`src/rtl/alu_regheap_ctrl_pkg.sv`:
```
// rtl/alu_regheap_ctrl_pkg.sv - shared widths, R-type encodings and FSM states for the ALU sequencer
package alu_regheap_ctrl_pkg;

  localparam int XLEN_DEF   = 32;
  localparam int REG_AW_DEF = 5;
  localparam int OP_W_DEF   = 4;
  localparam int FLAG_W_DEF = 4;

  localparam logic [6:0] OPCODE_OP  = 7'b0110011;
  localparam logic [6:0] F7_BASE    = 7'b0000000;
  localparam logic [6:0] F7_ALT     = 7'b0100000;
  localparam logic [2:0] F3_ADD_SUB = 3'b000;
  localparam logic [2:0] F3_SRL_SRA = 3'b101;

  typedef enum logic [2:0] {
    ST_IDLE = 3'd0,
    ST_READ = 3'd1,
    ST_EXEC = 3'd2,
    ST_WB   = 3'd3,
    ST_RESP = 3'd4
  } state_t;

endpackage

```
`src/rtl/alu_regheap_ctrl_rtype_decode.sv`:
```
// rtl/alu_regheap_ctrl_rtype_decode.sv - combinational RV32 R-type field split and legality check
module rtype_decode
  import alu_regheap_ctrl_pkg::*;
#(
  parameter int XLEN   = XLEN_DEF,
  parameter int REG_AW = REG_AW_DEF,
  parameter int OP_W   = OP_W_DEF
) (
  input  logic [XLEN-1:0]   instr,
  output logic [REG_AW-1:0] rs1,
  output logic [REG_AW-1:0] rs2,
  output logic [REG_AW-1:0] rd,
  output logic [OP_W-1:0]   alu_op,
  output logic              legal
);

  logic [6:0] opcode;
  logic [6:0] funct7;
  logic [2:0] funct3;

  assign opcode = instr[6:0];
  assign funct3 = instr[14:12];
  assign funct7 = instr[31:25];
  assign rd     = instr[11:7];
  assign rs1    = instr[19:15];
  assign rs2    = instr[24:20];
  assign alu_op = {funct7[5], funct3};

  // The alternate funct7 only selects SUB and SRA; any other pairing is undecodable.
  assign legal = (opcode == OPCODE_OP) &&
                 ((funct7 == F7_BASE) ||
                  ((funct7 == F7_ALT) && ((funct3 == F3_ADD_SUB) || (funct3 == F3_SRL_SRA))));

endmodule

```
`src/rtl/alu_regheap_ctrl.sv`:
```
// rtl/alu_regheap_ctrl.sv - READ/EXEC/WB sequencer for the ALU + register heap
// ALU_CTRL_PERF_EN adds retired_cnt / illegal_cnt response counters.
module alu_regheap_ctrl
  import alu_regheap_ctrl_pkg::*;
#(
  parameter int XLEN   = XLEN_DEF,
  parameter int REG_AW = REG_AW_DEF,
  parameter int OP_W   = OP_W_DEF,
  parameter int FLAG_W = FLAG_W_DEF
) (
  input  logic              clk,
  input  logic              rst_n,
  input  logic              instr_valid,
  output logic              instr_ready,
  input  logic [XLEN-1:0]   instr,
  output logic [REG_AW-1:0] r_addr_a,
  output logic [REG_AW-1:0] r_addr_b,
  output logic [REG_AW-1:0] w_addr,
  output logic [OP_W-1:0]   alu_op,
  output logic              rd_strobe,
  output logic              alu_strobe,
  output logic              w_en,
  input  logic [XLEN-1:0]   res,
  input  logic [FLAG_W-1:0] flags,
  output logic              done_valid,
  input  logic              done_ready,
  output logic [XLEN-1:0]   done_res,
  output logic [FLAG_W-1:0] done_flags,
  output logic              illegal
`ifdef ALU_CTRL_PERF_EN
  ,
  output logic [31:0]       retired_cnt,
  output logic [15:0]       illegal_cnt
`endif
);

  state_t              state;
  logic [REG_AW-1:0]   dec_rs1;
  logic [REG_AW-1:0]   dec_rs2;
  logic [REG_AW-1:0]   dec_rd;
  logic [OP_W-1:0]     dec_op;
  logic                dec_legal;

  rtype_decode #(
    .XLEN   (XLEN),
    .REG_AW (REG_AW),
    .OP_W   (OP_W)
  ) u_decode (
    .instr  (instr),
    .rs1    (dec_rs1),
    .rs2    (dec_rs2),
    .rd     (dec_rd),
    .alu_op (dec_op),
    .legal  (dec_legal)
  );

  assign instr_ready = (state == ST_IDLE);

  always_ff @(posedge clk or negedge rst_n) begin
    if (!rst_n) begin
      state      <= ST_IDLE;
      r_addr_a   <= '0;
      r_addr_b   <= '0;
      w_addr     <= '0;
      alu_op     <= '0;
      rd_strobe  <= 1'b0;
      alu_strobe <= 1'b0;
      w_en       <= 1'b0;
      done_valid <= 1'b0;
      done_res   <= '0;
      done_flags <= '0;
      illegal    <= 1'b0;
    end else begin
      rd_strobe  <= 1'b0;
      alu_strobe <= 1'b0;
      w_en       <= 1'b0;
      case (state)
        ST_IDLE: begin
          if (instr_valid) begin
            r_addr_a <= dec_rs1;
            r_addr_b <= dec_rs2;
            w_addr   <= dec_rd;
            alu_op   <= dec_op;
            if (dec_legal) begin
              state     <= ST_READ;
              rd_strobe <= 1'b1;
              illegal   <= 1'b0;
            end else begin
              // Undecodable: skip the datapath and answer with a zeroed response.
              state      <= ST_RESP;
              done_valid <= 1'b1;
              illegal    <= 1'b1;
              done_res   <= '0;
              done_flags <= '0;
            end
          end
        end
        ST_READ: begin
          state      <= ST_EXEC;
          alu_strobe <= 1'b1;
        end
        ST_EXEC: begin
          state <= ST_WB;
          w_en  <= (w_addr != '0);
        end
        ST_WB: begin
          state      <= ST_RESP;
          done_res   <= res;
          done_flags <= flags;
          done_valid <= 1'b1;
        end
        ST_RESP: begin
          if (done_ready) begin
            state      <= ST_IDLE;
            done_valid <= 1'b0;
            illegal    <= 1'b0;
          end
        end
        default: state <= ST_IDLE;
      endcase
    end
  end

`ifdef ALU_CTRL_PERF_EN
  always_ff @(posedge clk or negedge rst_n) begin
    if (!rst_n) begin
      retired_cnt <= '0;
      illegal_cnt <= '0;
    end else if (done_valid && done_ready) begin
      if (illegal) illegal_cnt <= illegal_cnt + 16'd1;
      else         retired_cnt <= retired_cnt + 32'd1;
    end
  end
`endif

endmodule

```
`config.mk`:
```
export PLATFORM = asap7
export DESIGN_NAME = alu_regheap_ctrl
export DESIGN_NICKNAME = d
export VERILOG_FILES = /design/src/rtl/alu_regheap_ctrl_pkg.sv /design/src/rtl/alu_regheap_ctrl_rtype_decode.sv /design/src/rtl/alu_regheap_ctrl.sv
export SDC_FILE = /design/constraint.sdc
export NUM_CORES = 1
export LEC_CHECK = 0
export BUFFER_PORTS_ARGS = -buffer_cell BUFx2_ASAP7_75t_R
export CAP_MARGIN = 30
export CORE_ASPECT_RATIO = 1.25
export CORE_MARGIN = 1
export CORE_UTILIZATION = 50
export CORNER = WC
export CTS_BUF_LIST = BUFx2_ASAP7_75t_R
export DETAILED_ROUTE_END_ITERATION = 7
export PLACE_DENSITY = 0.85
export REMOVE_ABC_BUFFERS = 1
export SETUP_SLACK_MARGIN = 50.0
export SYNTH_ARGS = -nofsm -noshare
export SYNTH_HDL_FRONTEND = slang
export SYNTH_HIERARCHICAL = 1
export SYNTH_MINIMUM_KEEP_SIZE = 0
export SYNTH_SLANG_ARGS = --single-unit
```
`constraint.sdc`:
```
# times in ps, capacitances in fF
create_clock -name clk -period 770 [get_ports clk]
set_input_delay 115.5 -clock clk [delete_from_list [all_inputs] [get_ports clk]]
set_output_delay 115.5 -clock clk [all_outputs]
set_load 3 [all_outputs]
```
==> results.cfg <==
[drt]
post_drt_wl_per_cell_um = 1.73
vias = 3704
totalWireLength_um = 1040
ant_nets = 0
detailedRoute.firstPassIterationCount = 4
routed_via_density = 6.13
drcViolationCount = 0
initialDrtViolationCount = 89

[placed_design]
hpwl_after_detailed_placement_um = 804
finalWeightedCongestion = 0.555
io_buffers = 132

[sta]
fin_skew_ps = 8.74
period_minus_slack_ps = 536
max_freq_mhz = 1870
hold_viol_final = 0
hold_slack_ps = 40.6
grt_setup_unrepaired = false
timing_worst_slew_pin_value_ps = 246
period_share = 0.696
timing.final.max_slew_violations = 0
setup_violations = 0
slew_headroom = 0.231

[yosys]
ys_dominant_reg_cell = DFFASRHQNx1_ASAP7_75t_R
synth_sequential_area_ratio = 0.450
syn-mean-instance-area_um2 = 0.151
synthCells = 352
synth.distinct_cells = 28
postSynthRegisterBits = 63
share_of_synthesized_flip_flops_with_an_asynchronous_set_or_reset = 1.00
mappedNetlistArea_um2 = 53.1
synth-warning-count = 33

[power_and_ir_drop]
total_leakage_power_uw = 0.639
net-switching-power_uw = 55.3
vdd_drop_max_uv = 1290
switching_share = 0.394
pwr-share-comb = 0.297
sequentialPowerShare = 0.431
power.internal_uw = 84.5
p_per_area_nw_per_um2 = 2160
power.clock.fraction = 0.272

[cells_and_area]
sequential_cell_area_um2 = 23.9
layout.nets = 587
fillerInstances = 540
share_of_layout_cells_above_drive_strength_1 = 0.390
multi_input_comb_area_um2 = 22.0
flow.area_growth_from_synthesis_pct = 22.7
post-route-util = 0.625
antenna_cells = 0

[floorplan]
top_level_ports = 133
dieWidth_um = 11.2
placement_rows = 42
fp.dieH_um = 13.5
dieArea_um2 = 152
initial_utilization = 0.510
floorplan.core_area_um2 = 104

[clocking]
clock_latency_ps = 94
clock_tree_from_tritoncts = done
cts_inserted_buffers = 9
cts.htree.levels = 3
clock_tree.root_cell = BUFx2_ASAP7_75t_R
clkSinkCount = 63
cts_setup_buffers = 0
ctsResizeCount = 0
post_cts_hold_buffer_count = 0
clkSlewWorstSetupHoldPaths_ps = 51
clock_tree.buffer_depth = 2

[status]
status = complete, no violations

[worst_setup_path]
timing.critical_path.required_ps = 655
crit_arrival_ps = 420
timing.setup.critical_path_class = flop to output pin
cp-start-kind = flop
kind_of_end_point_of_the_critical_path = output pin
minimum_setup_slack_among_reg_to_reg_paths_ps = 283
worstPathMaxFanout = 80

[global_route]
grt_remaining_overflow = 0
vias_in_the_first_global_route = 3742
largest_net_degree_at_the_start_of_global_routing = 81
grt_pass1_wl_um = 1700
gr-usage-all-layers = 0.0872

[hold_path]
hold_class = input pin to asynchronous set/reset pin

[flow_run]
drv_cap = 0
==> state kept, by name, indices dropped and copies added (netlist names) <==
| signal | flops |
|---|---|
| state | 3 |
| done_flags | 4 |
| w_en | 1 |
| w_addr | 5 |
| done_res | 32 |
| alu_strobe | 1 |
| r_addr_b | 5 |
| illegal | 1 |
| alu_op | 4 |
| r_addr_a | 5 |
| done_valid | 1 |
| rd_strobe | 1 |
==> final cells by class <==
| cell class | count | area share |
|---|---|---|
| clock inverters | 6 | 0.00560 |
| tie cells | 63 | 0.0423 |
| flip-flops and latches | 63 | 0.367 |
| well taps | 84 | 0.0376 |
| inverters | 67 | 0.0455 |
| repair buffers | 136 | 0.154 |
| multi-input cells | 175 | 0.337 |
| clock buffers | 10 | 0.0112 |
==> cell families (layout without fill, tap and decap cells) <==
| logic type | Yosys count | count (layout) | synth area share |
|---|---|---|---|
| flip-flops | 63 | 63 | 0.450 |
| buffers and inverters | 113 | 219 | 0.136 |
| other | 1 | 63 | 0.000824 |
| AND/OR/NAND/NOR | 109 | 109 | 0.195 |
| XOR/XNOR | 2 | 2 | 0.00604 |
| AO/OA/AOI/OAI | 64 | 64 | 0.213 |
==> worst max-delay path: stages (launching register included) <==
cell and delay (ps):
DFFASRHQNx1_ASAP7_75t_R 97, BUFx5_ASAP7_75t_R 115, AND3x1_ASAP7_75t_R 71, BUFx2_ASAP7_75t_R 38
==> cell usage after synthesis, drive strengths merged, types with 3 or more instances <==
library cell	instances	area, um2
AND3	4	0.350
AND4	38	3.88
AO21	19	1.66
AO211	36	8.40
BUF	46	4.27
DFFASRHQN	63	23.9
INV	67	2.93
NOR2	54	4.72
OA21	3	0.306
OR5	3	0.350
==> power by group through the flow <==
stage / Sequential (uW) / Clock, uW / Combinational, uW
floorplan: 65.7 / 0 / 22.3
global placement: 62.1 / 0 / 41.2
detailed placement: 62.1 / 0 / 41.8
CTS: 60.6 / 38.9 / 41.8
global route: 61.0 / 42.0 / 43.9
finish: 60.6 / 38.2 / 41.6
==> routing by layer <==
metal / global-route usage / vias to the layer above / wire length (um)
M7: 0 / - / 0
M3: 0.162 / 264 / 489
M2: 0.184 / 1966 / 354
M6: 0 / 0 / 0
M4: 0.0479 / 67 / 145
M1: - / 1407 / -
M5: 0.0384 / 0 / 54
==> metrics by stage <==
stage | cell area, um2 | total power, uW | TNS [ps] | instances | worst slack, ps
floorplan | 51.5 | 87.9 | -2976 | 368 | -159
global placement | 64.0 | 103 | 0 | 588 | 186
detailed placement | 64.0 | 104 | 0 | 588 | 177
CTS | 65.1 | 141 | 0 | 604 | 229
global route | 65.1 | 147 | 0 | 604 | 203
finish | 65.1 | 140 | 0 | 604 | 234
==> path summary, 6_finish.rpt <==
check	startpoint	to	cells past startpoint
worst max-delay path	state[2]	instr_ready	3
worst min-delay path	rst_n	alu_op[2]	1
worst max register to register	state[0]	done_res[21]	4
worst min register to register	done_valid	done_valid	1
max in group asynchronous	rst_n	w_addr[4]	2
min in group clk	instr[30]	alu_op[3]	2
==> cell usage in the layout (no fill, tap or decap), drive strengths merged <==
| cell | count |
|---|---|
| OR5 | 3 |
| AOI21 | 1 |
| NOR3 | 1 |
| INV | 73 |
| OAI22 | 1 |
| AO211 | 36 |
| BUF | 146 |
| XOR2 | 2 |
| OA21 | 3 |
| OA211 | 1 |
| AND3 | 4 |
| DFFASRHQN | 63 |
| AND2 | 2 |
| TIEHI | 63 |
| AND4 | 38 |
| NOR2 | 54 |
| AND5 | 1 |
| OR3 | 2 |
| OAI21 | 1 |
| AO21 | 19 |
| NAND2 | 2 |
| OR2 | 2 |
| OA31 | 2 |
(Power assumes the default switching activity.)
